This run uses the ASAP7 PDK with modified .lib files. The gates' delay, capacitance and power values were changed, so the results differ from those of the original ASAP7. The other PDK files (.lef, .gds, wire RC) are unchanged.

File: config.mk
export PLATFORM = asap7
export DESIGN_NAME = spi_keys_frame_tx
export DESIGN_NICKNAME = d
export VERILOG_FILES = /design/src/rtl/spi_keys_frame_tx.sv
export SDC_FILE = /design/constraint.sdc
export NUM_CORES = 1
export LEC_CHECK = 0
export BUFFER_PORTS_ARGS = -buffer_cell BUFx2_ASAP7_75t_R
export CELL_PAD_IN_SITES_DETAIL_PLACEMENT = 0
export CELL_PAD_IN_SITES_GLOBAL_PLACEMENT = 2
export CORE_MARGIN = 1.5
export CORE_UTILIZATION = 48
export CORNER = WC
export CTS_BUF_LIST = BUFx8_ASAP7_75t_R
export DETAILED_ROUTE_END_ITERATION = 6
export PLACE_DENSITY_LB_ADDON = 0.1
export SYNTH_ARGS = -nofsm -noshare
export SYNTH_HDL_FRONTEND = slang
export SYNTH_SLANG_ARGS = --single-unit
export WC_NLDM_LIB_FILES = /design/modified/asap7sc7p5t_AO_RVT_SS_nldm_211120.lib /design/modified/asap7sc7p5t_INVBUF_RVT_SS_nldm_220122.lib /design/modified/asap7sc7p5t_OA_RVT_SS_nldm_211120.lib /design/modified/asap7sc7p5t_SIMPLE_RVT_SS_nldm_211120.lib /design/modified/asap7sc7p5t_SEQ_RVT_SS_nldm_220123.lib
File: constraint.sdc
# times in ps, capacitances in fF
create_clock -name clk_g_i -period 1640 [get_ports clk_g_i]
set_clock_uncertainty 15 [all_clocks]
set_input_delay 82 -clock clk_g_i [delete_from_list [all_inputs] [get_ports clk_g_i]]
set_output_delay 82 -clock clk_g_i [all_outputs]
set_load 2 [all_outputs]
File: src/rtl/spi_keys_frame_tx.sv
// Snapshots the key vector and sends it to the MCU as an SPI frame: A5, seq, key bytes, CRC-8.
// Unacknowledged frames are resent; after the retries run out the frame is dropped and flagged.
module spi_keys_frame_tx #(
  parameter int NUM_KEYS          = 61,
  parameter int CLKS_PER_HALF_BIT = 2,
  parameter bit CPOL              = 1'b0,
  parameter int REFRESH_CYCLES    = 3900000,
  parameter int ACK_TIMEOUT       = 1000000,
  parameter int MAX_RETRIES       = 3
) (
  input  logic                clk_g_i,
  input  logic                rstn_g_i,
  input  logic [NUM_KEYS-1:0] keys_i,
  input  logic                ack_i,
  output logic                spi_clk_o,
  output logic                spi_mosi_o,
  output logic                spi_cs_n_o,
  output logic                busy_o,
  output logic                frame_err_o,
  output logic [7:0]          seq_o
);

  localparam int GROUPS     = (NUM_KEYS + 7) / 8;
  localparam int PAD_BITS   = GROUPS * 8;
  localparam int DATA_BITS  = PAD_BITS + 16;
  localparam int FRAME_BITS = DATA_BITS + 8;
  localparam int HW = (CLKS_PER_HALF_BIT > 1) ? $clog2(CLKS_PER_HALF_BIT) : 1;
  localparam int IW = $clog2(FRAME_BITS);
  localparam int RW = $clog2(REFRESH_CYCLES);
  localparam int TW = $clog2(ACK_TIMEOUT + 1);

  localparam logic [HW-1:0] H_LAST       = HW'(CLKS_PER_HALF_BIT - 1);
  localparam logic [IW-1:0] LAST_BIT     = IW'(FRAME_BITS - 1);
  localparam logic [IW-1:0] CRC_FIRST    = IW'(8);
  localparam logic [IW-1:0] CRC_BYTE     = IW'(DATA_BITS);
  localparam logic [RW-1:0] REFRESH_LAST = RW'(REFRESH_CYCLES - 1);
  localparam logic [TW-1:0] TIMEOUT_CNT  = TW'(ACK_TIMEOUT);
  localparam logic [3:0]    RETRY_MAX    = 4'(MAX_RETRIES);

  typedef enum logic [2:0] {IDLE, SHIFT, GAP, WAIT_ACK, WAIT_REL} state_t;

  state_t                 state, state_next;
  logic [NUM_KEYS-1:0]    snapshot;
  logic [DATA_BITS-1:0]   frame_sr;
  logic [7:0]             crc;
  logic [HW-1:0]          half_cnt;
  logic                   phase;
  logic [IW-1:0]          bit_idx;
  logic [RW-1:0]          refresh_cnt;
  logic [TW-1:0]          timeout_cnt;
  logic [3:0]             retries;
  logic                   retry_pending;
  logic [7:0]             seq;
  logic                   ack_meta, ack_sync;

  logic [PAD_BITS-1:0]    pad_keys;
  logic [PAD_BITS-1:0]    key_bytes;
  logic                   trigger, half_end, trailing, timeout, drop;

  function automatic logic [7:0] crc_step(input logic [7:0] c, input logic b);
    crc_step = {c[6:0], 1'b0} ^ ((c[7] ^ b) ? 8'h07 : 8'h00);
  endfunction

  // A retry resends the stored snapshot; otherwise the live keys are framed.
  always_comb begin
    pad_keys = '0;
    pad_keys[NUM_KEYS-1:0] = retry_pending ? snapshot : keys_i;
  end

  genvar gi;
  generate
    for (gi = 0; gi < GROUPS; gi++) begin : g_key_bytes
      assign key_bytes[(GROUPS-1-gi)*8 +: 8] = pad_keys[gi*8 +: 8];
    end
  endgenerate

  assign trigger  = (keys_i != snapshot) || (refresh_cnt == REFRESH_LAST) || retry_pending;
  assign half_end = (half_cnt == H_LAST);
  assign trailing = (state == SHIFT) && half_end && phase;
  assign timeout  = (timeout_cnt == TIMEOUT_CNT);
  assign drop     = (state == WAIT_ACK) && !ack_sync && timeout && (retries >= RETRY_MAX);

  always_ff @(posedge clk_g_i or negedge rstn_g_i) begin
    if (!rstn_g_i) begin
      state <= IDLE;
    end else begin
      state <= state_next;
    end
  end

  always_comb begin
    state_next = state;
    case (state)
      IDLE:     if (trigger) state_next = SHIFT;
      SHIFT:    if (trailing && (bit_idx == LAST_BIT)) state_next = GAP;
      GAP:      if (half_end) state_next = WAIT_ACK;
      WAIT_ACK: begin
        if (ack_sync)     state_next = WAIT_REL;
        else if (timeout) state_next = IDLE;
      end
      WAIT_REL: if (!ack_sync) state_next = IDLE;
      default:  state_next = IDLE;
    endcase
  end

  always_comb begin
    busy_o      = (state != IDLE);
    spi_cs_n_o  = !((state == SHIFT) || (state == GAP));
    spi_clk_o   = (state == SHIFT) ? (CPOL ^ phase) : CPOL;
    spi_mosi_o  = 1'b0;
    if (state == SHIFT) begin
      spi_mosi_o = (bit_idx < CRC_BYTE) ? frame_sr[DATA_BITS-1] : crc[7];
    end
    frame_err_o = drop;
    seq_o       = seq;
  end

  always_ff @(posedge clk_g_i or negedge rstn_g_i) begin
    if (!rstn_g_i) begin
      snapshot      <= '1;
      frame_sr      <= '0;
      crc           <= '0;
      half_cnt      <= '0;
      phase         <= 1'b0;
      bit_idx       <= '0;
      refresh_cnt   <= '0;
      timeout_cnt   <= '0;
      retries       <= '0;
      retry_pending <= 1'b0;
      seq           <= '0;
      ack_meta      <= 1'b0;
      ack_sync      <= 1'b0;
    end else begin
      ack_meta    <= ack_i;
      ack_sync    <= ack_meta;
      refresh_cnt <= ((state == IDLE) && !trigger) ? refresh_cnt + RW'(1) : '0;
      timeout_cnt <= (state == WAIT_ACK) ? timeout_cnt + TW'(1) : '0;

      if ((state == SHIFT) || (state == GAP)) begin
        half_cnt <= half_end ? '0 : half_cnt + HW'(1);
      end else begin
        half_cnt <= '0;
      end

      if (state != SHIFT) begin
        phase <= 1'b0;
      end else if (half_end) begin
        phase <= ~phase;
      end

      if ((state == IDLE) && trigger) begin
        if (!retry_pending) snapshot <= keys_i;
        frame_sr      <= {8'hA5, seq, key_bytes};
        crc           <= '0;
        bit_idx       <= '0;
        retry_pending <= 1'b0;
      end

      // CRC accumulates seq and key bits as they leave, then shifts itself out.
      if (trailing) begin
        bit_idx  <= bit_idx + IW'(1);
        frame_sr <= {frame_sr[DATA_BITS-2:0], 1'b0};
        if ((bit_idx >= CRC_FIRST) && (bit_idx < CRC_BYTE)) begin
          crc <= crc_step(crc, frame_sr[DATA_BITS-1]);
        end else if (bit_idx >= CRC_BYTE) begin
          crc <= {crc[6:0], 1'b0};
        end
      end

      if ((state == WAIT_ACK) && !ack_sync && timeout) begin
        if (retries < RETRY_MAX) begin
          retries       <= retries + 4'd1;
          retry_pending <= 1'b1;
        end else begin
          retries <= '0;
          seq     <= seq + 8'd1;
        end
      end

      if ((state == WAIT_REL) && !ack_sync) begin
        retries <= '0;
        seq     <= seq + 8'd1;
      end
    end
  end

endmodule
File: asap7_excerpts/config.mk
# From asap7/config.mk (excerpt)
# A value set with ?= is a default, which the design's own settings replace.
export DONT_USE_CELLS          = *x1p*_ASAP7* *xp*_ASAP7*
export DONT_USE_CELLS          += SDF* ICG*
export IO_PLACER_H             ?= M4
export IO_PLACER_V             ?= M5
export PLACE_DENSITY ?= 0.60
export MIN_ROUTING_LAYER       ?= M2
export MIN_CLK_ROUTING_LAYER   ?= M4
export MAX_ROUTING_LAYER       ?= M7
File: asap7_excerpts/tech.lef
# From asap7/lef/asap7_tech_1x_201209.lef (excerpt)
LAYER M1
  TYPE ROUTING ;
  DIRECTION VERTICAL ;
  PITCH 0.036 ;
  WIDTH 0.018 ;
END M1
LAYER M2
  TYPE ROUTING ;
  DIRECTION HORIZONTAL ;
  WIDTH 0.018 ;
  PITCH 0.045 0.036 ;
END M2
LAYER M3
  TYPE ROUTING ;
  DIRECTION VERTICAL ;
  PITCH 0.036 ;
  WIDTH 0.018 ;
END M3
LAYER M4
  TYPE ROUTING ;
  DIRECTION HORIZONTAL ;
  PITCH 0.048 ;
  WIDTH 0.024 ;
END M4
LAYER M5
  TYPE ROUTING ;
  DIRECTION VERTICAL ;
  PITCH 0.048 ;
  WIDTH 0.024 ;
END M5
LAYER M6
  TYPE ROUTING ;
  DIRECTION HORIZONTAL ;
  PITCH 0.064 ;
  WIDTH 0.032 ;
END M6
LAYER M7
  TYPE ROUTING ;
  DIRECTION VERTICAL ;
  PITCH 0.064 ;
  WIDTH 0.032 ;
  TYPE ROUTING ;
  DIRECTION VERTICAL ;
END M7
# From asap7/lef/asap7sc7p5t_28_R_1x_220121a.lef (excerpt)
SITE asap7sc7p5t
  CLASS CORE ;
  SIZE 0.054 BY 0.270 ;
END asap7sc7p5t
File: asap7_excerpts/setRC.tcl
# From asap7/setRC.tcl (excerpt)
# kohm/um and fF/um, for estimates until the routed wires are extracted.
set_layer_rc -layer M2 -resistance 4.62311E-02 -capacitance 1.84542E-01
set_layer_rc -layer M3 -resistance 3.63251E-02 -capacitance 1.53955E-01
set_layer_rc -layer M4 -resistance 2.03083E-02 -capacitance 1.89434E-01
set_layer_rc -layer M5 -resistance 1.93005E-02 -capacitance 1.71593E-01
set_layer_rc -layer M6 -resistance 1.18619E-02 -capacitance 1.76146E-01
set_layer_rc -layer M7 -resistance 1.25311E-02 -capacitance 1.47030E-01
set_wire_rc -signal -resistance 3.23151E-02 -capacitance 1.73323E-01
set_wire_rc -clock -resistance 5.13971E-02 -capacitance 1.44549E-01
File: asap7_excerpts/modified/cells.lib
/* modified .lib: these are not the original PDK's values */
/* An excerpt, not the whole library; the values are the modified ones that the flow read. It holds,
   for a selection of cell families, the type with the most total area after synthesis of the first
   run. Some cells of the worst setup path after synthesis of the first run are included. Delay
   tables are given for some arcs of that path, cut to the rows and columns near its slews and
   loads. Further tables are examples, with their first few index points only. Units and nominal
   conditions, the same in each file, are given once. Other cells, attributes and tables are
   omitted. */
/* /design/modified/asap7sc7p5t_AO_RVT_SS_nldm_211120.lib (modified) */
library (asap7sc7p5t_AO_RVT_SS_nldm_211120) {
  delay_model : table_lookup;
  capacitive_load_unit (1,ff);
  leakage_power_unit : "1pW";
  time_unit : "1ps";
  voltage_unit : "1V";
  input_threshold_pct_fall : 50;
  input_threshold_pct_rise : 50;
  nom_voltage : 0.63;
  output_threshold_pct_fall : 50;
  output_threshold_pct_rise : 50;
  slew_lower_threshold_pct_fall : 10;
  slew_lower_threshold_pct_rise : 10;
  slew_upper_threshold_pct_fall : 90;
  slew_upper_threshold_pct_rise : 90;
  lu_table_template (delay_template_7x7_x1) {
    variable_1 : input_net_transition;
    variable_2 : total_output_net_capacitance;
  }
  power_lut_template (power_template_7x7_x1) {
    variable_1 : input_transition_time;
    variable_2 : total_output_net_capacitance;
  }
  cell (AOI22x1_ASAP7_75t_R) {
    area : 0.1458;
    leakage_power () {
      value : 4811;
    }
    pin (Y) {
      direction : output;
      function : "(!A1 * !B1) + (!A1 * !B2) + (!A2 * !B1) + (!A2 * !B2)";
      timing () {
        related_pin : "A1";
        timing_sense : negative_unate;
        timing_type : combinational;
        cell_rise (delay_template_7x7_x1) {
          index_1 ("5, 10");
          index_2 ("0.72, 1.44, 2.88");
          values ( \
            "22.9747, 29.1505, 41.3783", \
            "25.0113, 31.0641, 43.402" \
          );
        }
      }
      internal_power () {
        related_pin : "B2";
        when : "(!A1 * !A2 * B1)";
        rise_power (power_template_7x7_x1) {
          index_1 ("5, 10, 20");
          index_2 ("0.72, 1.44");
          values ( \
            "0.577848, 0.581632", \
            "0.569846, 0.574877", \
            "0.559907, 0.565464" \
          );
        }
      }
    }
    pin (A1) {
      direction : input;
      capacitance : 1.35309;
    }
    pin (A2) {
      direction : input;
      capacitance : 1.53726;
    }
    pin (B1) {
      direction : input;
      capacitance : 1.23455;
    }
    pin (B2) {
      direction : input;
      capacitance : 1.42254;
    }
  }
}
/* /design/modified/asap7sc7p5t_INVBUF_RVT_SS_nldm_220122.lib (modified) */
library (asap7sc7p5t_INVBUF_RVT_SS_nldm_211120) {
  lu_table_template (delay_template_7x7_x1) {
    variable_1 : input_net_transition;
    variable_2 : total_output_net_capacitance;
  }
  cell (BUFx2_ASAP7_75t_R) {
    area : 0.0729;
    leakage_power () {
      value : 1904.76;
    }
    pin (Y) {
      direction : output;
      function : "A";
      timing () {
        related_pin : "A";
        timing_sense : positive_unate;
        timing_type : combinational;
        cell_rise (delay_template_7x7_x1) {
          index_1 ("5, 10");
          index_2 ("1.44, 2.88, 5.76");
          values ( \
            "26.6037, 32.3782, 42.9083", \
            "28.6716, 34.4719, 44.8936" \
          );
        }
      }
    }
    pin (A) {
      direction : input;
      capacitance : 0.724295;
    }
  }
  cell (INVx1_ASAP7_75t_R) {
    area : 0.04374;
    leakage_power () {
      value : 1230.45;
    }
    pin (Y) {
      direction : output;
      function : "!A";
      timing () {
        related_pin : "A";
        timing_sense : negative_unate;
        timing_type : combinational;
        cell_rise (delay_template_7x7_x1) {
          index_1 ("5, 10");
          index_2 ("0.72, 1.44");
          values ( \
            "17.7855, 26.1757", \
            "20.9528, 29.4009" \
          );
        }
      }
    }
    pin (A) {
      direction : input;
      capacitance : 0.601917;
    }
  }
}
/* /design/modified/asap7sc7p5t_OA_RVT_SS_nldm_211120.lib (modified) */
library (asap7sc7p5t_OA_RVT_SS_nldm_211120) {
  lu_table_template (delay_template_7x7_x1) {
    variable_1 : input_net_transition;
    variable_2 : total_output_net_capacitance;
  }
  cell (OA211x2_ASAP7_75t_R) {
    area : 0.11664;
    leakage_power () {
      value : 4444.55;
    }
    pin (Y) {
      direction : output;
      function : "(A1 * B * C) + (A2 * B * C)";
    }
    pin (A1) {
      direction : input;
      capacitance : 0.493245;
    }
    pin (A2) {
      direction : input;
      capacitance : 0.524729;
    }
    pin (B) {
      direction : input;
      capacitance : 0.397787;
    }
    pin (C) {
      direction : input;
      capacitance : 0.40892;
    }
  }
  cell (OAI21x1_ASAP7_75t_R) {
    area : 0.11664;
    pin (Y) {
      direction : output;
      function : "(!A1 * !A2) + (!B)";
      timing () {
        related_pin : "A2";
        timing_sense : negative_unate;
        timing_type : combinational;
        cell_rise (delay_template_7x7_x1) {
          index_1 ("20, 40, 80, 160");
          index_2 ("0.72, 1.44");
          values ( \
            "31.3956, 39.1064", \
            "38.2066, 46.9267", \
            "47.3495, 58.348", \
            "59.7542, 73.4459" \
          );
        }
      }
    }
    pin (A1) {
      direction : input;
      capacitance : 1.12078;
    }
    pin (A2) {
      direction : input;
      capacitance : 0.95306;
    }
    pin (B) {
      direction : input;
      capacitance : 1.27264;
    }
  }
}
/* /design/modified/asap7sc7p5t_SIMPLE_RVT_SS_nldm_211120.lib (modified) */
library (asap7sc7p5t_SIMPLE_RVT_SS_nldm_211120) {
  lu_table_template (delay_template_7x7_x1) {
    variable_1 : input_net_transition;
    variable_2 : total_output_net_capacitance;
  }
  power_lut_template (power_template_7x7_x1) {
    variable_1 : input_transition_time;
    variable_2 : total_output_net_capacitance;
  }
  cell (AND3x1_ASAP7_75t_R) {
    area : 0.08748;
    leakage_power () {
      value : 1598.27;
    }
    pin (Y) {
      direction : output;
      function : "(A * B * C)";
    }
    pin (A) {
      direction : input;
      capacitance : 0.784595;
    }
    pin (B) {
      direction : input;
      capacitance : 0.73092;
    }
    pin (C) {
      direction : input;
      capacitance : 0.72979;
    }
  }
  cell (AND3x2_ASAP7_75t_R) {
    area : 0.10206;
    pin (Y) {
      direction : output;
      function : "(A * B * C)";
      timing () {
        related_pin : "C";
        timing_sense : positive_unate;
        timing_type : combinational;
        cell_rise (delay_template_7x7_x1) {
          index_1 ("40, 80");
          index_2 ("1.44, 2.88");
          values ( \
            "80.7615, 91.5452", \
            "92.0938, 103.258" \
          );
        }
      }
    }
    pin (A) {
      direction : input;
      capacitance : 0.783737;
    }
    pin (B) {
      direction : input;
      capacitance : 0.728559;
    }
    pin (C) {
      direction : input;
      capacitance : 0.775377;
    }
  }
  cell (NAND2x1_ASAP7_75t_R) {
    area : 0.08748;
    leakage_power () {
      value : 1213.68;
    }
    pin (Y) {
      direction : output;
      function : "(!A) + (!B)";
      timing () {
        related_pin : "A";
        timing_sense : negative_unate;
        timing_type : combinational;
        cell_rise (delay_template_7x7_x1) {
          index_1 ("5, 10, 20");
          index_2 ("0.72, 1.44");
          values ( \
            "15.0962, 19.883", \
            "16.7544, 21.5823", \
            "20.3222, 25.1208" \
          );
        }
      }
      internal_power () {
        related_pin : "B";
        rise_power (power_template_7x7_x1) {
          index_1 ("5, 10");
          index_2 ("0.72, 1.44");
          values ( \
            "0.202833, 0.209177", \
            "0.194502, 0.202446" \
          );
        }
      }
    }
    pin (A) {
      direction : input;
      capacitance : 1.03589;
    }
    pin (B) {
      direction : input;
      capacitance : 1.03538;
    }
  }
  cell (NOR2x1_ASAP7_75t_R) {
    area : 0.08748;
    leakage_power () {
      value : 1474.26;
    }
    pin (Y) {
      direction : output;
      function : "(!A * !B)";
      timing () {
        related_pin : "A";
        timing_sense : negative_unate;
        timing_type : combinational;
        cell_rise (delay_template_7x7_x1) {
          index_1 ("5, 10");
          index_2 ("0.72, 1.44, 2.88");
          values ( \
            "18.407, 24.5451, 36.6874", \
            "20.5614, 26.745, 38.9372" \
          );
        }
      }
    }
    pin (A) {
      direction : input;
      capacitance : 1.27868;
    }
    pin (B) {
      direction : input;
      capacitance : 1.29969;
    }
  }
  cell (OR3x2_ASAP7_75t_R) {
    area : 0.10206;
    pin (Y) {
      direction : output;
      function : "(A) + (B) + (C)";
      timing () {
        related_pin : "C";
        timing_sense : positive_unate;
        timing_type : combinational;
        cell_fall (delay_template_7x7_x1) {
          index_1 ("40, 80");
          index_2 ("1.44, 2.88, 5.76, 11.52");
          values ( \
            "81.7965, 90.4, 104.001, 126.43", \
            "90.6943, 99.4036, 113.077, 135.554" \
          );
        }
      }
    }
    pin (A) {
      direction : input;
      capacitance : 0.709165;
    }
    pin (B) {
      direction : input;
      capacitance : 0.6563;
    }
    pin (C) {
      direction : input;
      capacitance : 0.694402;
    }
  }
  cell (OR4x1_ASAP7_75t_R) {
    area : 0.10206;
    leakage_power () {
      value : 1890.3;
    }
    pin (Y) {
      direction : output;
      function : "(A) + (B) + (C) + (D)";
    }
    pin (A) {
      direction : input;
      capacitance : 0.714645;
    }
    pin (B) {
      direction : input;
      capacitance : 0.657745;
    }
    pin (C) {
      direction : input;
      capacitance : 0.65255;
    }
    pin (D) {
      direction : input;
      capacitance : 0.67718;
    }
  }
  cell (OR5x2_ASAP7_75t_R) {
    area : 0.13122;
    pin (Y) {
      direction : output;
      function : "(A) + (B) + (C) + (D) + (E)";
      timing () {
        related_pin : "E";
        timing_sense : positive_unate;
        timing_type : combinational;
        cell_fall (delay_template_7x7_x1) {
          index_1 ("40, 80, 160");
          index_2 ("2.88, 5.76");
          values ( \
            "135.414, 152.288", \
            "142.265, 159.091", \
            "152.282, 169.438" \
          );
        }
      }
    }
    pin (A) {
      direction : input;
      capacitance : 0.622268;
    }
    pin (B) {
      direction : input;
      capacitance : 0.557374;
    }
    pin (C) {
      direction : input;
      capacitance : 0.555243;
    }
    pin (D) {
      direction : input;
      capacitance : 0.558267;
    }
    pin (E) {
      direction : input;
      capacitance : 0.606972;
    }
  }
  cell (TIEHIx1_ASAP7_75t_R) {
    area : 0.04374;
    leakage_power () {
      value : 1.88463;
    }
    pin (H) {
      direction : output;
      function : "1";
    }
  }
  cell (XOR2x2_ASAP7_75t_R) {
    area : 0.16038;
    leakage_power () {
      value : 5562.69;
    }
    pin (Y) {
      direction : output;
      function : "(A * !B) + (!A * B)";
      timing () {
        related_pin : "A";
        timing_sense : positive_unate;
        timing_type : combinational;
        when : "!B";
        cell_rise (delay_template_7x7_x1) {
          index_1 ("5, 10");
          index_2 ("1.44, 2.88");
          values ( \
            "30.4528, 36.0815", \
            "31.7956, 37.4123" \
          );
        }
      }
    }
    pin (A) {
      direction : input;
      capacitance : 0.948926;
    }
    pin (B) {
      direction : input;
      capacitance : 1.00929;
    }
  }
}
/* /design/modified/asap7sc7p5t_SEQ_RVT_SS_nldm_220123.lib (modified) */
library (asap7sc7p5t_SEQ_RVT_SS_nldm_220123) {
  lu_table_template (delay_template_7x7) {
    variable_1 : input_net_transition;
    variable_2 : total_output_net_capacitance;
  }
  power_lut_template (passive_power_template_7x1) {
    variable_1 : input_transition_time;
  }
  cell (DFFASRHQNx1_ASAP7_75t_R) {
    area : 0.37908;
    leakage_power () {
      value : 7207.9;
    }
    pin (QN) {
      direction : output;
      function : "IQN";
      timing () {
        related_pin : "CLK";
        timing_sense : non_unate;
        timing_type : rising_edge;
        cell_fall (delay_template_7x7) {
          index_1 ("5, 10, 20");
          index_2 ("2.88, 5.76");
          values ( \
            "108.05, 129.422", \
            "109.98, 131.337", \
            "113.81, 135.177" \
          );
        }
      }
    }
    pin (CLK) {
      direction : input;
      capacitance : 0.607575;
      internal_power () {
        when : "(!D * !RESETN * !SETN * !QN)";
        rise_power (passive_power_template_7x1) {
          index_1 ("5, 10, 20");
          values ( \
            "0.26109, 0.259156, 0.256093" \
          );
        }
      }
    }
    pin (D) {
      direction : input;
      capacitance : 0.738935;
    }
    pin (RESETN) {
      direction : input;
      capacitance : 0.985635;
    }
    pin (SETN) {
      direction : input;
      capacitance : 1.43697;
    }
    ff (IQN,IQNN) {
      clear : "!SETN";
      clocked_on : "CLK";
      next_state : "!D";
      preset : "!RESETN";
    }
  }
}
(results with the modified .lib)
# Word-level counts from Yosys, hierarchy flattened
# Cells that the tools add are included.
# W data, S select, Z words.
classes:
  bitwise: 3
  div_mod_pow: 0
  shift: 0
  muxes: 35
  multipliers: 0
  n_eq_ne: 15
  n_reduce_logical: 23
  n_lt_le_gt_ge: 5
  add_sub_neg: 6
op_table:
  columns: ["operator", "n"]
  rows:
  - ["$mux W80", 2]
  - ["$mux W61", 1]
  - ["$ne A61 B61 Y1", 1]
  - ["$mux W8", 7]
  - ["$add A22 B1 Y22 const B", 1]
  - ["$eq A22 B22 Y1 const B", 1]
  - ["$mux W22", 1]
  - ["$mux W3", 7]
  - ["$add A20 B1 Y20 const B", 1]
  - ["$eq A20 B20 Y1 const B", 1]
  - ["$mux W20", 1]
  - ["$pmux W3 S5", 1]
  - ["$mux W7", 2]
  - ["$mux W4", 3]
  - ["$logic_and A1 B1 Y1", 10]
  - ["$mux W1", 10]
  - ["$add A8 B1 Y8 const B", 1]
  - ["$xor A8 B3 Y8", 1]
  - ["$add A7 B1 Y7 const B", 1]
  - ["$eq A7 B7 Y1 const B", 1]
  - ["$ge A7 B4 Y1 const B", 1]
  - ["$ge A7 B7 Y1 const B", 1]
  - ["$lt A7 B7 Y1 const B", 1]
  - ["$eq A3 B2 Y1 const B", 2]
  - ["other kinds (19)", 28]
totals:
  output_inout_bits: 13
  memories: 0
  in_bits: 64
  mem_bits_rw: 0
  rom_bits: 0
  latchBits: 0
  ff_bits: 218

# Longest topological paths before layout
# Gate-level depths: netlist of the first run.
depth:
  ltp_word: 8
  mapped_depth: 10

# Worst setup path after synthesis of the first run
# Ideal clock, no wire load.
synth_path:
  path_kind: "reg2reg"
  from: "register timeout_cnt[0]"
  to: "register timeout_cnt[19]"
  path_stages_with_launch: 8
  required_ps: 1582.7
  arrival_ps: 897.2
  slack_ps: 685.6
  period_less_slack_ps: 954.4
  cell_sequence: "DFFASRHQNx1 > OR5x2 > OR5x2 > OR5x2 > OR4x2 > OR3x2 > OAI21x1 > AND3x2"
synth_via:
  elab_chain_len: 2
synth_lines:
  columns: ["element", "line_no", "text"]
  rows:
  - ["start, declared", "50", "logic [TW-1:0] timeout_cnt;"]
  - ["start signal, assigned", "137", "timeout_cnt <= (state == WAIT_ACK) ? timeout_cnt + TW'(1) : '0;"]
  - ["$add A20 B1 Y20", "137", null]
  - ["$mux W20", "137", null]
# No other way between the ends.
# A chain may end at the register's enable or synchronous reset.

# Final worst setup path of the first run
layout_path:
  from: "register snapshot[17]"
  to: "register snapshot[6]"
layout_via:
  elab_chain_len: 4
layout_lines:
  columns: ["element", "line_no", "text"]
  rows:
  - ["start, declared", "43", "logic [NUM_KEYS-1:0] snapshot;"]
  - ["start signal, assigned", "152", "if (!retry_pending) snapshot <= keys_i;"]
  - ["$ne A61 B61 Y1", "77", "assign trigger = (keys_i != snapshot) || (refresh_cnt == REFRESH_LAST) || retry_pending;"]
  - ["$logic_or A1 B1 Y1 (2 in series)", "77", null]
  - ["$logic_and A1 B1 Y1", "151", "if ((state == IDLE) && trigger) begin"]
# No other way between the ends.

# The excerpt's cells in the synthesized netlist of the first run
synth_cell_usage:
  columns: ["cell_type", "n", "total_area_um2"]
  rows:
  - ["DFFASRHQNx1", 216, 81.881]
  - ["AOI22x1", 120, 17.496]
  - ["NAND2x1", 155, 13.559]
  - ["OA211x2", 70, 8.165]
  - ["XOR2x2", 34, 5.453]
  - ["BUFx2", 68, 4.957]
  - ["AND3x1", 55, 4.811]
  - ["NOR2x1", 34, 2.974]
  - ["OR4x1", 20, 2.041]
  - ["OAI21x1", 16, 1.866]
  - ["INVx1", 41, 1.793]
  - ["OR5x2", 3, 0.394]
  - ["AND3x2", 1, 0.102]
  - ["OR3x2", 1, 0.102]
  - ["TIEHIx1", 1, 0.044]
  - ["types not in the excerpt (19)", 266, 29.408]
  - ["all cells", 1101, 175.047]

# Cell delays on the worst setup path before layout of the first run
# Ideal clock, no wire load.
synth_launch:
  path_kind: "reg2reg"
  launch_clock_arrival_ps: 0.0
synth_arcs:
  columns: ["cell_type", "pins", "edges", "input_slew_ps", "load_cap_fF", "cell_delay_ps", "t_out_ps"]
  rows:
  - ["DFFASRHQNx1", "CLK to QN", "rise to fall", 0.0, 5.18, 123.2, 123.2]
  - ["OR5x2", "E to Y", "fall to fall", 84.8, 3.94, 149.0, 272.2]
  - ["OR5x2", "E to Y", "fall to fall", 63.2, 3.80, 144.8, 417.0]
  - ["OR5x2", "E to Y", "fall to fall", 62.1, 4.00, 145.8, 562.8]
  - ["OR4x2", "D to Y", "fall to fall", 63.5, 3.36, 119.6, 682.4]
  - ["OR3x2", "C to Y", "fall to fall", 52.1, 3.20, 94.6, 777.0]
  - ["OAI21x1", "A2 to Y", "fall to rise", 44.5, 0.78, 39.9, 816.9]
  - ["AND3x2", "C to Y", "rise to rise", 57.0, 0.74, 80.2, 897.2]
synth_capture:
  arrival_ps: 897.2
  required_ps: 1582.7
  slack_ps: 685.6

(results with the modified .lib)
==> results of run 1 <==
## repair_timing
action	in CTS	in global routing
hold buffers	6	0
hold endpoints to repair	48	0
setup buffers	0	0
resized for setup	0	0
## area by class of cell
type | instances | share of cell area
sequential | 216 | 0.4171
clock inverter | 16 | 0.004307
timing repair buffer | 100 | 0.04136
inverter | 41 | 0.009283
tap | 140 | 0.02079
clock buffer | 25 | 0.02228
tie | 216 | 0.04812
multi-input combinational | 768 | 0.4368
## power by group through the flow
stage	Combinational [mW]	Sequential, mW	Clock (mW)
floorplan	0.0101	0.102	0
global placement	0.0191	0.102	0
detailed placement	0.0190	0.102	0
CTS	0.0194	0.0991	0.118
global route	0.0204	0.0990	0.122
finish	0.0194	0.0991	0.117
## critical path, stage by stage (launching register included)
cell,delay [ps]
DFFASRHQNx1_ASAP7_75t_R,111
XNOR2x2_ASAP7_75t_R,70
OR4x1_ASAP7_75t_R,82
OR5x1_ASAP7_75t_R,126
OR4x1_ASAP7_75t_R,89
OR5x1_ASAP7_75t_R,149
NAND2x1_ASAP7_75t_R,89
BUFx5_ASAP7_75t_R,140
BUFx2_ASAP7_75t_R,169
AOI22x1_ASAP7_75t_R,61
## sequential cells by signal, summed over array words and instances (netlist names)
register and cells:
frame_sr 80, snapshot 61, refresh_cnt 22, timeout_cnt 20, crc 8, seq_o 8
bit_idx 7, state 3, retries 2, ack_meta 1, ack_sync 1, half_cnt 1
phase 1, retry_pending 1
## per-layer routing
layer	vias to the layer above	track usage	routed length (um)
M7	-	0	0
M6	0	0	0
M5	0	0.01534	93
M4	77	0.02428	354
M3	631	0.1890	1915
M2	7158	0.2319	1500
M1	4289	-	-
## cells by family after synthesis
group | Yosys count | synth area share
buffers and inverters | 116 | 0.04206
AOI/OAI and AO/OA | 326 | 0.2349
DFF | 216 | 0.4678
other | 1 | 0.0002499
xor gates and xnor gates | 64 | 0.05864
and+or+nand+nor | 378 | 0.1964
## cells in the final DEF, fill, tap and decap left out, types with 2 or more instances in the layout
cell	count
AND2x2_ASAP7_75t_R	36
AND3x1_ASAP7_75t_R	55
AND4x1_ASAP7_75t_R	20
AND5x1_ASAP7_75t_R	6
AO21x1_ASAP7_75t_R	31
AO221x1_ASAP7_75t_R	3
AOI211x1_ASAP7_75t_R	2
AOI21x1_ASAP7_75t_R	2
AOI221x1_ASAP7_75t_R	10
AOI22x1_ASAP7_75t_R	120
BUFx2_ASAP7_75t_R	85
BUFx3_ASAP7_75t_R	2
BUFx5_ASAP7_75t_R	8
BUFx6f_ASAP7_75t_R	3
BUFx8_ASAP7_75t_R	26
DFFASRHQNx1_ASAP7_75t_R	216
INVx1_ASAP7_75t_R	48
INVx2_ASAP7_75t_R	7
NAND2x1_ASAP7_75t_R	155
NOR2x1_ASAP7_75t_R	34
OA211x2_ASAP7_75t_R	70
OA21x2_ASAP7_75t_R	61
OAI21x1_ASAP7_75t_R	16
OAI22x1_ASAP7_75t_R	10
OR2x2_ASAP7_75t_R	13
OR3x1_ASAP7_75t_R	22
OR4x1_ASAP7_75t_R	20
OR5x1_ASAP7_75t_R	9
OR5x2_ASAP7_75t_R	3
TIEHIx1_ASAP7_75t_R	216
XNOR2x2_ASAP7_75t_R	30
XOR2x2_ASAP7_75t_R	34
## path summary, 6_finish.rpt
path / end / slack [ps] / cells past startpoint
max: snapshot[6] / 490 / 9
min: snapshot[38] / 10 / 3
max reg2reg: snapshot[6] / 490 / 9
min reg2reg: ack_sync / 71 / 1
max in group asynchronous: snapshot[48] / 1157 / 5
min in group clk_g_i: snapshot[0] / 13 / 3
==> impl_metrics.xml, run 1 <==
<?xml version="1.0" encoding="UTF-8"?>
<metrics>
  <group name="global_routing">
    <metric name="grt_first_pass_wirelength" unit="um">5982</metric>
    <metric name="grt_overflow_total" unit="">0</metric>
    <metric name="global_route.usage.total" unit="">0.09414</metric>
    <metric name="number_of_global_route_vias_before_repair" unit="">10920</metric>
    <metric name="pin_count_of_the_biggest_net_entering_global_routing" unit="">119</metric>
  </group>
  <group name="setup_path">
    <metric name="crit_type" unit="">reg2reg</metric>
    <metric name="crit_fanout" unit="">43</metric>
    <metric name="critPathLaunchType" unit="">flip-flop</metric>
    <metric name="worst_ep_arrival_time" unit="ps">1254</metric>
    <metric name="crit_path_end_kind" unit="">flip-flop</metric>
    <metric name="worst_r2r_startpoint" unit="">snapshot[17]</metric>
    <metric name="worst_setup_startpoint" unit="">snapshot[17]</metric>
    <metric name="worst_ep_required_time" unit="ps">1744</metric>
  </group>
  <group name="clock_tree">
    <metric name="max-clock-path-buffers" unit="">3</metric>
    <metric name="insertion_delay_to_the_later_sink_of_the_worst_skew_pair" unit="ps">140</metric>
    <metric name="cts_root_buf" unit="">BUFx8_ASAP7_75t_R</metric>
    <metric name="path_clk_slew" unit="ps">29</metric>
    <metric name="cts.sink_count" unit="">216</metric>
    <metric name="htree_num_levels" unit="">1</metric>
    <metric name="tritoncts_clock_tree" unit="">built</metric>
    <metric name="cts_buffers" unit="">25</metric>
  </group>
  <group name="power_and_ir_drop">
    <metric name="netsw" unit="mW">0.06535</metric>
    <metric name="switch_share" unit="">0.2778</metric>
    <metric name="intPower" unit="mW">0.1664</metric>
    <metric name="combPwrFrac" unit="">0.082</metric>
    <metric name="finalPower" unit="mW">0.2352</metric>
    <metric name="power.share.clock" unit="">0.496</metric>
    <metric name="power.density" unit="nW/um^2">1198</metric>
    <metric name="pwr-share-seq" unit="">0.422</metric>
    <metric name="vdd_ir_drop_max" unit="mV">0.5165</metric>
    <metric name="leakage" unit="nW">3448</metric>
  </group>
  <group name="sta">
    <metric name="shortest_period_the_worst_path_allows" unit="ps">1150</metric>
    <metric name="worst_slew_margin_rel" unit="">0.06828</metric>
    <metric name="final_hold_viol_count" unit="">0</metric>
    <metric name="worst_slack" unit="ps">490.0</metric>
    <metric name="timing.hold.ws" unit="ps">9.794</metric>
    <metric name="unrepaired_setup_endpoints_after_global_routing" unit="">no</metric>
    <metric name="tightest_pin_transition" unit="ps">298.1</metric>
    <metric name="slew_viol_final" unit="">0</metric>
    <metric name="max_freq" unit="GHz">0.8696</metric>
    <metric name="final.period_utilization" unit="">0.7012</metric>
    <metric name="finalSetupViolations" unit="">0</metric>
    <metric name="tns" unit="ps">0</metric>
  </group>
  <group name="final_layout">
    <metric name="insertedDiodeCount" unit="">0</metric>
    <metric name="register_area" unit="sq um">81.88</metric>
    <metric name="syn_to_final_growth" unit="%">12.16</metric>
    <metric name="ratio_of_cells_with_drive_above_1_in_the_final_layout" unit="">0.2786</metric>
    <metric name="fill_count" unit="">1960</metric>
    <metric name="post_layout_util" unit="">0.5450</metric>
    <metric name="finish.net_count" unit="">1432</metric>
    <metric name="final_cells" unit="">1522</metric>
    <metric name="area_of_the_multi_input_gates" unit="sq um">85.76</metric>
    <metric name="layout.cell_area.non_filler" unit="sq um">196.3</metric>
  </group>
  <group name="synthesis">
    <metric name="synthesis.yosys.warnings" unit="">1</metric>
    <metric name="netlist_area" unit="sq um">175.0</metric>
    <metric name="synth.top_cell.area_share" unit="">0.4678</metric>
    <metric name="syn-instance-count" unit="">1101</metric>
    <metric name="synth.yosys.seq_area_share" unit="">0.4678</metric>
    <metric name="most_common_cell_in_the_netlist" unit="">DFFASRHQNx1_ASAP7_75t_R</metric>
    <metric name="synth.distinct_cells" unit="">34</metric>
    <metric name="synthTopCellsByCount" unit="">216 x DFFASRHQNx1_ASAP7_75t_R, 155 x NAND2x1_ASAP7_75t_R, 120 x AOI22x1_ASAP7_75t_R</metric>
    <metric name="yosys_most_used_dff" unit="">DFFASRHQNx1_ASAP7_75t_R</metric>
    <metric name="syn-mean-instance-area" unit="sq um">0.1590</metric>
    <metric name="synth_area_leader_cell" unit="">DFFASRHQNx1_ASAP7_75t_R</metric>
    <metric name="ys_ff_latch" unit="">216</metric>
    <metric name="asyncSetResetFlopFracSynth" unit="">1.000</metric>
    <metric name="post_synth_main_area_contributors" unit="">DFFASRHQNx1_ASAP7_75t_R 47%, AOI22x1_ASAP7_75t_R 10%, NAND2x1_ASAP7_75t_R 7.7%</metric>
  </group>
  <group name="flow_run">
    <metric name="maxCapViolations" unit="">0</metric>
  </group>
  <group name="route">
    <metric name="route.vias.total" unit="">12160</metric>
    <metric name="detailedRoute.firstIterationViolations" unit="">322</metric>
    <metric name="route.final.wire_length" unit="um">3864</metric>
    <metric name="dr.pass1.iters" unit="">4</metric>
    <metric name="post-route-drc-count" unit="">0</metric>
    <metric name="drt.antenna.violating_nets" unit="">0</metric>
    <metric name="via_cell_ratio" unit="">7.986</metric>
    <metric name="wire_per_inst" unit="um">2.539</metric>
  </group>
  <group name="floorplanning">
    <metric name="io_pins" unit="">77</metric>
    <metric name="die-height" unit="um">22.10</metric>
    <metric name="fp.dieArea" unit="sq um">488.2</metric>
    <metric name="start_util" unit="">0.4859</metric>
    <metric name="num_rows" unit="">70</metric>
    <metric name="core_area" unit="sq um">360.3</metric>
    <metric name="fp.dieW" unit="um">22.10</metric>
  </group>
  <group name="place">
    <metric name="numPlacedInstances" unit="">1475</metric>
    <metric name="setup_ws_pre_cts" unit="ps">499.0</metric>
    <metric name="port_buffers" unit="">76</metric>
    <metric name="placed_cell_area" unit="sq um">190.7</metric>
    <metric name="detailed_place_hpwl" unit="um">2538</metric>
    <metric name="gp_routability_congestion" unit="">0.5671</metric>
  </group>
  <group name="status">
    <metric name="status" unit="">completed</metric>
  </group>
  <group name="min_path">
    <metric name="timing.hold.worst.class" unit="">in2async</metric>
  </group>
</metrics>
Power figures use the tool's default switching activity.
==> run 2: changes to the inputs <==
Settings changed: ABC_AREA set to 1, CORE_UTILIZATION 48 to 39.
Clock period 1640 ps to 1026 ps, I/O delays scaled along.
(results with the modified .lib)
==> impl_metrics.xml, run 2 <==
<?xml version="1.0" encoding="UTF-8"?>
<metrics>
  <group name="synthesis">
    <metric name="syn-mean-instance-area" unit="sq um">0.1308</metric>
    <metric name="synth.distinct_cells" unit="">34</metric>
    <metric name="most_common_cell_in_the_netlist" unit="">NAND2x1_ASAP7_75t_R</metric>
    <metric name="netlist_area" unit="sq um">230.0</metric>
    <metric name="post_synth_main_area_contributors" unit="">DFFASRHQNx1_ASAP7_75t_R 36%, NAND2x1_ASAP7_75t_R 15%, NAND3x1_ASAP7_75t_R 14%</metric>
    <metric name="synthesis.yosys.warnings" unit="">1</metric>
    <metric name="synth.top_cell.area_share" unit="">0.3561</metric>
    <metric name="yosys_most_used_dff" unit="">DFFASRHQNx1_ASAP7_75t_R</metric>
    <metric name="synthTopCellsByCount" unit="">395 x NAND2x1_ASAP7_75t_R, 260 x NOR2x1_ASAP7_75t_R, 216 x DFFASRHQNx1_ASAP7_75t_R</metric>
    <metric name="synth.yosys.seq_area_share" unit="">0.3561</metric>
    <metric name="asyncSetResetFlopFracSynth" unit="">1.000</metric>
    <metric name="synth_area_leader_cell" unit="">DFFASRHQNx1_ASAP7_75t_R</metric>
    <metric name="ys_ff_latch" unit="">216</metric>
    <metric name="syn-instance-count" unit="">1758</metric>
  </group>
  <group name="status">
    <metric name="status" unit="">completed</metric>
  </group>
  <group name="flow_run">
    <metric name="maxCapViolations" unit="">0</metric>
  </group>
  <group name="setup_path">
    <metric name="worst-r2r-cell-count" unit="">9</metric>
    <metric name="critical_path.most_common_cell" unit="">NAND2x1_ASAP7_75t_R</metric>
    <metric name="worst_ep_required_time" unit="ps">1121</metric>
    <metric name="crit_fanout" unit="">50</metric>
    <metric name="path_cells" unit="">INVx1, OR3x1, NOR2x2, NAND2x1, BUFx2, NAND2x2, BUFx5, NAND2x1, NAND2x1</metric>
    <metric name="path_buf_inv" unit="">3</metric>
    <metric name="critical_path_cell_count" unit="">9</metric>
    <metric name="crit_type" unit="">reg2reg</metric>
    <metric name="slowest_stage" unit="">BUFx5_ASAP7_75t_R</metric>
    <metric name="crit_path_end_kind" unit="">flip-flop</metric>
    <metric name="worst_ep_arrival_time" unit="ps">918</metric>
    <metric name="critPathLaunchType" unit="">flip-flop</metric>
    <metric name="worst_path_largest_cell_delay" unit="ps">126</metric>
    <metric name="critical-path-top-delay-family" unit="">simple AND/OR/NAND/NOR gates</metric>
  </group>
  <group name="final_layout">
    <metric name="biggestRegsByFlops" unit="">frame_sr x80, snapshot x61, refresh_cnt x22</metric>
    <metric name="insertedDiodeCount" unit="">0</metric>
    <metric name="most-common-layout-cells" unit="">395 x NAND2x1_ASAP7_75t_R, 260 x NOR2x1_ASAP7_75t_R, 216 x DFFASRHQNx1_ASAP7_75t_R, 216 x TIEHIx1_ASAP7_75t_R, 207 x NAND3x1_ASAP7_75t_R</metric>
    <metric name="most_frequent_standard_cell_in_the_layout_excluding_fill_and_tap_cells" unit="">NAND2x1_ASAP7_75t_R</metric>
    <metric name="number_of_flip_flops_under_the_largest_register_name" unit="">80</metric>
    <metric name="syn_to_final_growth" unit="%">12.09</metric>
    <metric name="finish.net_count" unit="">2136</metric>
    <metric name="ratio_of_cells_with_drive_above_1_in_the_final_layout" unit="">0.1534</metric>
    <metric name="largest-register" unit="">frame_sr</metric>
  </group>
  <group name="sta">
    <metric name="finalSetupViolations" unit="">0</metric>
    <metric name="final_hold_viol_count" unit="">0</metric>
    <metric name="slew_viol_final" unit="">0</metric>
    <metric name="tns" unit="ps">0</metric>
    <metric name="tightest_pin_transition" unit="ps">276.2</metric>
    <metric name="shortest_period_the_worst_path_allows" unit="ps">822.9</metric>
    <metric name="max_freq" unit="GHz">1.215</metric>
    <metric name="timing.hold.ws" unit="ps">7.706</metric>
    <metric name="unrepaired_setup_endpoints_after_global_routing" unit="">no</metric>
    <metric name="worst_slew_margin_rel" unit="">0.1368</metric>
    <metric name="final.period_utilization" unit="">0.8021</metric>
  </group>
  <group name="power_and_ir_drop">
    <metric name="combPwrFrac" unit="">0.490</metric>
    <metric name="leakage" unit="nW">3264</metric>
    <metric name="power.share.clock" unit="">0.179</metric>
    <metric name="power.density" unit="nW/um^2">4563</metric>
    <metric name="netsw" unit="mW">0.4976</metric>
    <metric name="switch_share" unit="">0.4231</metric>
    <metric name="pwr-share-seq" unit="">0.332</metric>
    <metric name="intPower" unit="mW">0.6753</metric>
    <metric name="vdd_ir_drop_max" unit="mV">2.965</metric>
  </group>
  <group name="global_routing">
    <metric name="pin_count_of_the_biggest_net_entering_global_routing" unit="">116</metric>
    <metric name="grt_first_pass_wirelength" unit="um">7740</metric>
    <metric name="grt_overflow_total" unit="">0</metric>
    <metric name="number_of_global_route_vias_before_repair" unit="">14180</metric>
    <metric name="global_route.usage.total" unit="">0.08065</metric>
  </group>
  <group name="place">
    <metric name="detailed_place_hpwl" unit="um">3368</metric>
    <metric name="port_buffers" unit="">76</metric>
    <metric name="gp_routability_congestion" unit="">0.5564</metric>
  </group>
  <group name="route">
    <metric name="post-route-drc-count" unit="">0</metric>
    <metric name="detailedRoute.firstIterationViolations" unit="">274</metric>
    <metric name="drt.antenna.violating_nets" unit="">0</metric>
    <metric name="via_cell_ratio" unit="">6.682</metric>
    <metric name="route.final.wire_length" unit="um">4972</metric>
    <metric name="wire_per_inst" unit="um">2.189</metric>
    <metric name="route.vias.total" unit="">15170</metric>
    <metric name="dr.pass1.iters" unit="">4</metric>
  </group>
  <group name="clock_tree">
    <metric name="htree_num_levels" unit="">1</metric>
    <metric name="path_clk_slew" unit="ps">32</metric>
    <metric name="cts_buffers" unit="">27</metric>
    <metric name="cts.sink_count" unit="">216</metric>
    <metric name="cts_root_buf" unit="">BUFx8_ASAP7_75t_R</metric>
    <metric name="insertion_delay_to_the_later_sink_of_the_worst_skew_pair" unit="ps">150</metric>
    <metric name="max-clock-path-buffers" unit="">3</metric>
    <metric name="tritoncts_clock_tree" unit="">built</metric>
    <metric name="post-cts-setup-buffer-count" unit="">0</metric>
  </group>
  <group name="min_path">
    <metric name="timing.hold.worst.class" unit="">in2reg</metric>
    <metric name="worst_hold_path.num_cells" unit="">4</metric>
  </group>
  <group name="floorplanning">
    <metric name="num_rows" unit="">89</metric>
    <metric name="core_area" unit="sq um">582.6</metric>
    <metric name="start_util" unit="">0.3947</metric>
    <metric name="die-height" unit="um">27.28</metric>
    <metric name="io_pins" unit="">77</metric>
    <metric name="fp.dieArea" unit="sq um">744.3</metric>
    <metric name="fp.dieW" unit="um">27.28</metric>
  </group>
</metrics>
run 2: stage by stage:
step	power, mW	area, sq um	setup WS (ps)	cells	util
floorplan	0.8968	239.4	315.6	1973	-
global placement	0.9647	247.1	229.8	2162	0.4242
detailed placement	0.9682	247.1	213.3	2162	0.4242
CTS	1.185	257.6	195.7	2269	0.4422
global route	1.220	257.8	160.6	2271	0.4424
finish	1.176	257.8	203.1	2271	0.4424
run 2: worst reg2reg max path, delay by kind of cell (launching register included):
kind / cells / stage delay [ps]
DFF: 1 / 120
buffers and inverters: 3 / 301
and+or+nand+nor: 6 / 348
run 2: path summary, 6_finish.rpt:
path	start	to	slack (ps)
max	state[1]	frame_sr[42]	203
min	keys_i[56]	snapshot[56]	8
max reg2reg	state[1]	frame_sr[42]	203
min reg2reg	ack_meta	ack_sync	71
max in group asynchronous	rstn_g_i	snapshot[22]	807
min in group asynchronous	rstn_g_i	seq_o[1]	28
run 2: what timing repair did:
item | CTS | global route
hold buffers | 57 | 2
endpoints found under the hold margin | 102 | 3
setup endpoints to repair | 0 | 0
run 2: layout make-up:
class,instances,area [sq um]
fill,3083,324.9
clock inverter,23,1.487
clock buffer,27,4.724
sequential,216,81.88
timing repair buffer,159,13.66
inverter,206,9.244
multi-input combinational,1246,132.1
tie,216,9.448
tap,178,5.190
run 2: routing by layer:
metal  vias to the layer above  GRT usage  routed length (um)
M2                        8703     0.2020                2192
M6                           0          0                   0
M5                           0    0.01280                 117
M1                        5919          -                   -
M7                           -          0                   0
M3                         465     0.1638                2422
M4                          87    0.01354                 239
run 2: kinds of logic after synthesis:
| family | share of synthesized area |
|---|---|
| buffers and inverters | 0.06917 |
| DFF | 0.3561 |
| other | 0.0001902 |
| xor gates and xnor gates | 0.05719 |
| and+or+nand+nor | 0.4266 |
| AOI/OAI and AO/OA | 0.09073 |
run 2: power groups by stage:
stage | combinational (mW) | clock, mW | sequential, mW
2_1_floorplan | 0.512 | 0 | 0.385
3_3_place_gp | 0.570 | 0 | 0.394
3_5_place_dp | 0.574 | 0 | 0.394
4_1_cts | 0.580 | 0.214 | 0.390
5_1_grt | 0.603 | 0.222 | 0.395
6_report | 0.576 | 0.210 | 0.390
==> run 3: changes to the inputs <==
Settings changed: ABC_AREA 1 to 0, CORE_UTILIZATION 39 to 40.
Clock period 1026 ps to 729 ps, I/O delays scaled along.
(results with the modified .lib)
==> impl_metrics.xml, run 3 (synthesis gave the netlist of run 1 again) <==
<?xml version="1.0" encoding="UTF-8"?>
<metrics>
  <group name="sta">
    <metric name="finalSetupViolations" unit="">188</metric>
    <metric name="max_freq" unit="GHz">1.140</metric>
    <metric name="tightest_pin_transition" unit="ps">317.5</metric>
    <metric name="unrepaired_setup_endpoints_after_global_routing" unit="">yes</metric>
    <metric name="worst_slew_margin_rel" unit="">0.007757</metric>
    <metric name="final_hold_viol_count" unit="">0</metric>
    <metric name="shortest_period_the_worst_path_allows" unit="ps">877.4</metric>
    <metric name="slew_viol_final" unit="">0</metric>
    <metric name="timing.hold.ws" unit="ps">5.836</metric>
    <metric name="worst_slack" unit="ps">-148.4</metric>
    <metric name="final.period_utilization" unit="">1.204</metric>
  </group>
  <group name="setup_path">
    <metric name="crit_path_end_kind" unit="">flip-flop</metric>
    <metric name="worst-r2r-cell-count" unit="">10</metric>
    <metric name="crit_fanout" unit="">20</metric>
    <metric name="worst_ep_arrival_time" unit="ps">994</metric>
    <metric name="crit_type" unit="">reg2reg</metric>
    <metric name="crit-reg2reg-capture" unit="">frame_sr[47]</metric>
    <metric name="critPathLaunchType" unit="">flip-flop</metric>
    <metric name="worst_ep_required_time" unit="ps">845</metric>
    <metric name="reg2reg_setup_slack" unit="ps">-148</metric>
    <metric name="worst_r2r_startpoint" unit="">snapshot[48]</metric>
  </group>
  <group name="clock_tree">
    <metric name="path_clk_slew" unit="ps">30</metric>
    <metric name="tritoncts_clock_tree" unit="">built</metric>
    <metric name="htree_num_levels" unit="">1</metric>
    <metric name="cts.sink_count" unit="">216</metric>
    <metric name="insertion_delay_to_the_later_sink_of_the_worst_skew_pair" unit="ps">145</metric>
    <metric name="cts_buffers" unit="">26</metric>
    <metric name="max-clock-path-buffers" unit="">3</metric>
    <metric name="cts_root_buf" unit="">BUFx8_ASAP7_75t_R</metric>
  </group>
  <group name="global_routing">
    <metric name="pin_count_of_the_biggest_net_entering_global_routing" unit="">119</metric>
    <metric name="global_route.usage.total" unit="">0.08952</metric>
    <metric name="grt_overflow_total" unit="">0</metric>
    <metric name="grt_first_pass_wirelength" unit="um">6545</metric>
    <metric name="number_of_global_route_vias_before_repair" unit="">11650</metric>
  </group>
  <group name="floorplanning">
    <metric name="num_rows" unit="">77</metric>
    <metric name="core_area" unit="sq um">434.5</metric>
    <metric name="fp.dieW" unit="um">23.92</metric>
    <metric name="die-height" unit="um">23.92</metric>
    <metric name="start_util" unit="">0.4029</metric>
    <metric name="io_pins" unit="">77</metric>
    <metric name="fp.dieArea" unit="sq um">572.1</metric>
  </group>
  <group name="place">
    <metric name="gp_routability_congestion" unit="">0.5584</metric>
    <metric name="port_buffers" unit="">76</metric>
    <metric name="detailed_place_hpwl" unit="um">2947</metric>
  </group>
  <group name="route">
    <metric name="route.final.wire_length" unit="um">4389</metric>
    <metric name="via_cell_ratio" unit="">7.325</metric>
    <metric name="dr.pass1.iters" unit="">4</metric>
    <metric name="wire_per_inst" unit="um">2.413</metric>
    <metric name="drt.antenna.violating_nets" unit="">0</metric>
    <metric name="route.vias.total" unit="">13320</metric>
    <metric name="post-route-drc-count" unit="">0</metric>
    <metric name="detailedRoute.firstIterationViolations" unit="">294</metric>
  </group>
  <group name="final_layout">
    <metric name="ratio_of_cells_with_drive_above_1_in_the_final_layout" unit="">0.4084</metric>
    <metric name="largest-register" unit="">frame_sr</metric>
    <metric name="post_layout_util" unit="">0.5172</metric>
    <metric name="most-common-layout-cells" unit="">301 x BUFx2_ASAP7_75t_R, 216 x DFFASRHQNx1_ASAP7_75t_R, 216 x TIEHIx1_ASAP7_75t_R</metric>
    <metric name="insertedDiodeCount" unit="">0</metric>
    <metric name="finish.net_count" unit="">1710</metric>
    <metric name="biggestRegsByFlops" unit="">frame_sr x80, snapshot x61, refresh_cnt x22</metric>
    <metric name="most_frequent_standard_cell_in_the_layout_excluding_fill_and_tap_cells" unit="">BUFx2_ASAP7_75t_R</metric>
    <metric name="syn_to_final_growth" unit="%">28.38</metric>
    <metric name="number_of_flip_flops_under_the_largest_register_name" unit="">80</metric>
  </group>
  <group name="status">
    <metric name="failed_checks" unit="">negative setup slack</metric>
    <metric name="status" unit="">complete, but fails checks</metric>
  </group>
  <group name="power_and_ir_drop">
    <metric name="vdd_ir_drop_max" unit="mV">1.245</metric>
    <metric name="power.density" unit="nW/um^2">2448</metric>
    <metric name="leakage" unit="nW">4246</metric>
  </group>
  <group name="min_path">
    <metric name="holdCritStartpoint" unit="">keys_i[55]</metric>
    <metric name="min_to" unit="">snapshot[55]</metric>
    <metric name="timing.hold.worst.class" unit="">in2reg</metric>
    <metric name="worst_hold_path.num_cells" unit="">4</metric>
  </group>
  <group name="flow_run">
    <metric name="maxCapViolations" unit="">0</metric>
  </group>
</metrics>
-- run 3: worst max-delay path, stage by stage (launching register included) --
cell,delay [ps]
DFFASRHQNx1_ASAP7_75t_R,107
XOR2x2_ASAP7_75t_R,58
AND4x1_ASAP7_75t_R,93
AND5x1_ASAP7_75t_R,124
BUFx2_ASAP7_75t_R,46
NAND2x1_ASAP7_75t_R,15
OR5x1_ASAP7_75t_R,115
BUFx5_ASAP7_75t_R,64
AND2x6_ASAP7_75t_R,86
BUFx6f_ASAP7_75t_R,52
OA21x2_ASAP7_75t_R,76
-- run 3: metal layers --
| layer | vias up | track usage | wire, um |
|---|---|---|---|
| M6 | 0 | 0 | 0 |
| M5 | 0 | 0.01366 | 108 |
| M7 | - | 0 | 0 |
| M4 | 74 | 0.01708 | 328 |
| M2 | 7726 | 0.2314 | 1826 |
| M1 | 4853 | - | - |
| M3 | 671 | 0.1762 | 2126 |
-- run 3: how the worst max path moves through the flow --
stage                        start         endpoint  slack, ps  depth (start not counted)
global placement      snapshot[17]     frame_sr[48]       -133                          9
finish                snapshot[48]     frame_sr[47]       -148                         10
global route          snapshot[18]     frame_sr[43]       -159                          9
floorplan           timeout_cnt[1]  timeout_cnt[19]       -190                          7
detailed placement    snapshot[44]     frame_sr[62]       -136                          9
CTS                   snapshot[18]     frame_sr[78]       -135                          9
-- run 3: layout make-up --
| type | count | area, sq um |
|---|---|---|
| Clock buffer | 26 | 4.549 |
| Clock inverter | 21 | 1.443 |
| Fill cell | 2327 | 209.7 |
| Inverter | 41 | 1.866 |
| Multi-Input combinational cell | 771 | 86.85 |
| Sequential cell | 216 | 81.88 |
| Tap cell | 154 | 4.491 |
| Tie cell | 216 | 9.448 |
| Timing Repair Buffer | 374 | 34.19 |
-- run 3: timing repair --
| action | 4_1_cts | 5_1_grt |
|---|---|---|
| endpoints found under the setup margin | 191 | 192 |
| gates cloned | 7 | 4 |
| pin swaps | 49 | 39 |
| hold buffers | 19 | 0 |
| hold endpoints to repair | 71 | 0 |
| setup buffers | 8 | 21 |
-- run 3: where the power goes --
part / total [mW] / internal (mW) / leakage [nW] / switching, mW
logic: 0.0478 / 0.0180 / 3250 / 0.0265
registers: 0.222 / 0.221 / 880 / 0.000187
clock network: 0.280 / 0.149 / 113 / 0.131
total: 0.550 / 0.388 / 4250 / 0.158
-- run 3: metrics by stage --
step	setup WS (ps)	cell area, sq um	std cells	TNS, ps	power, mW
global placement	-132.6	210.6	1716	-21173	0.2734
floorplan	-189.7	188.8	1316	-16507	0.2479
global route	-159.1	224.7	1819	-25784	0.5657
detailed placement	-135.6	210.6	1716	-21742	0.2733
finish	-148.4	224.7	1819	-23433	0.5502
CTS	-134.7	221.9	1797	-21349	0.5535
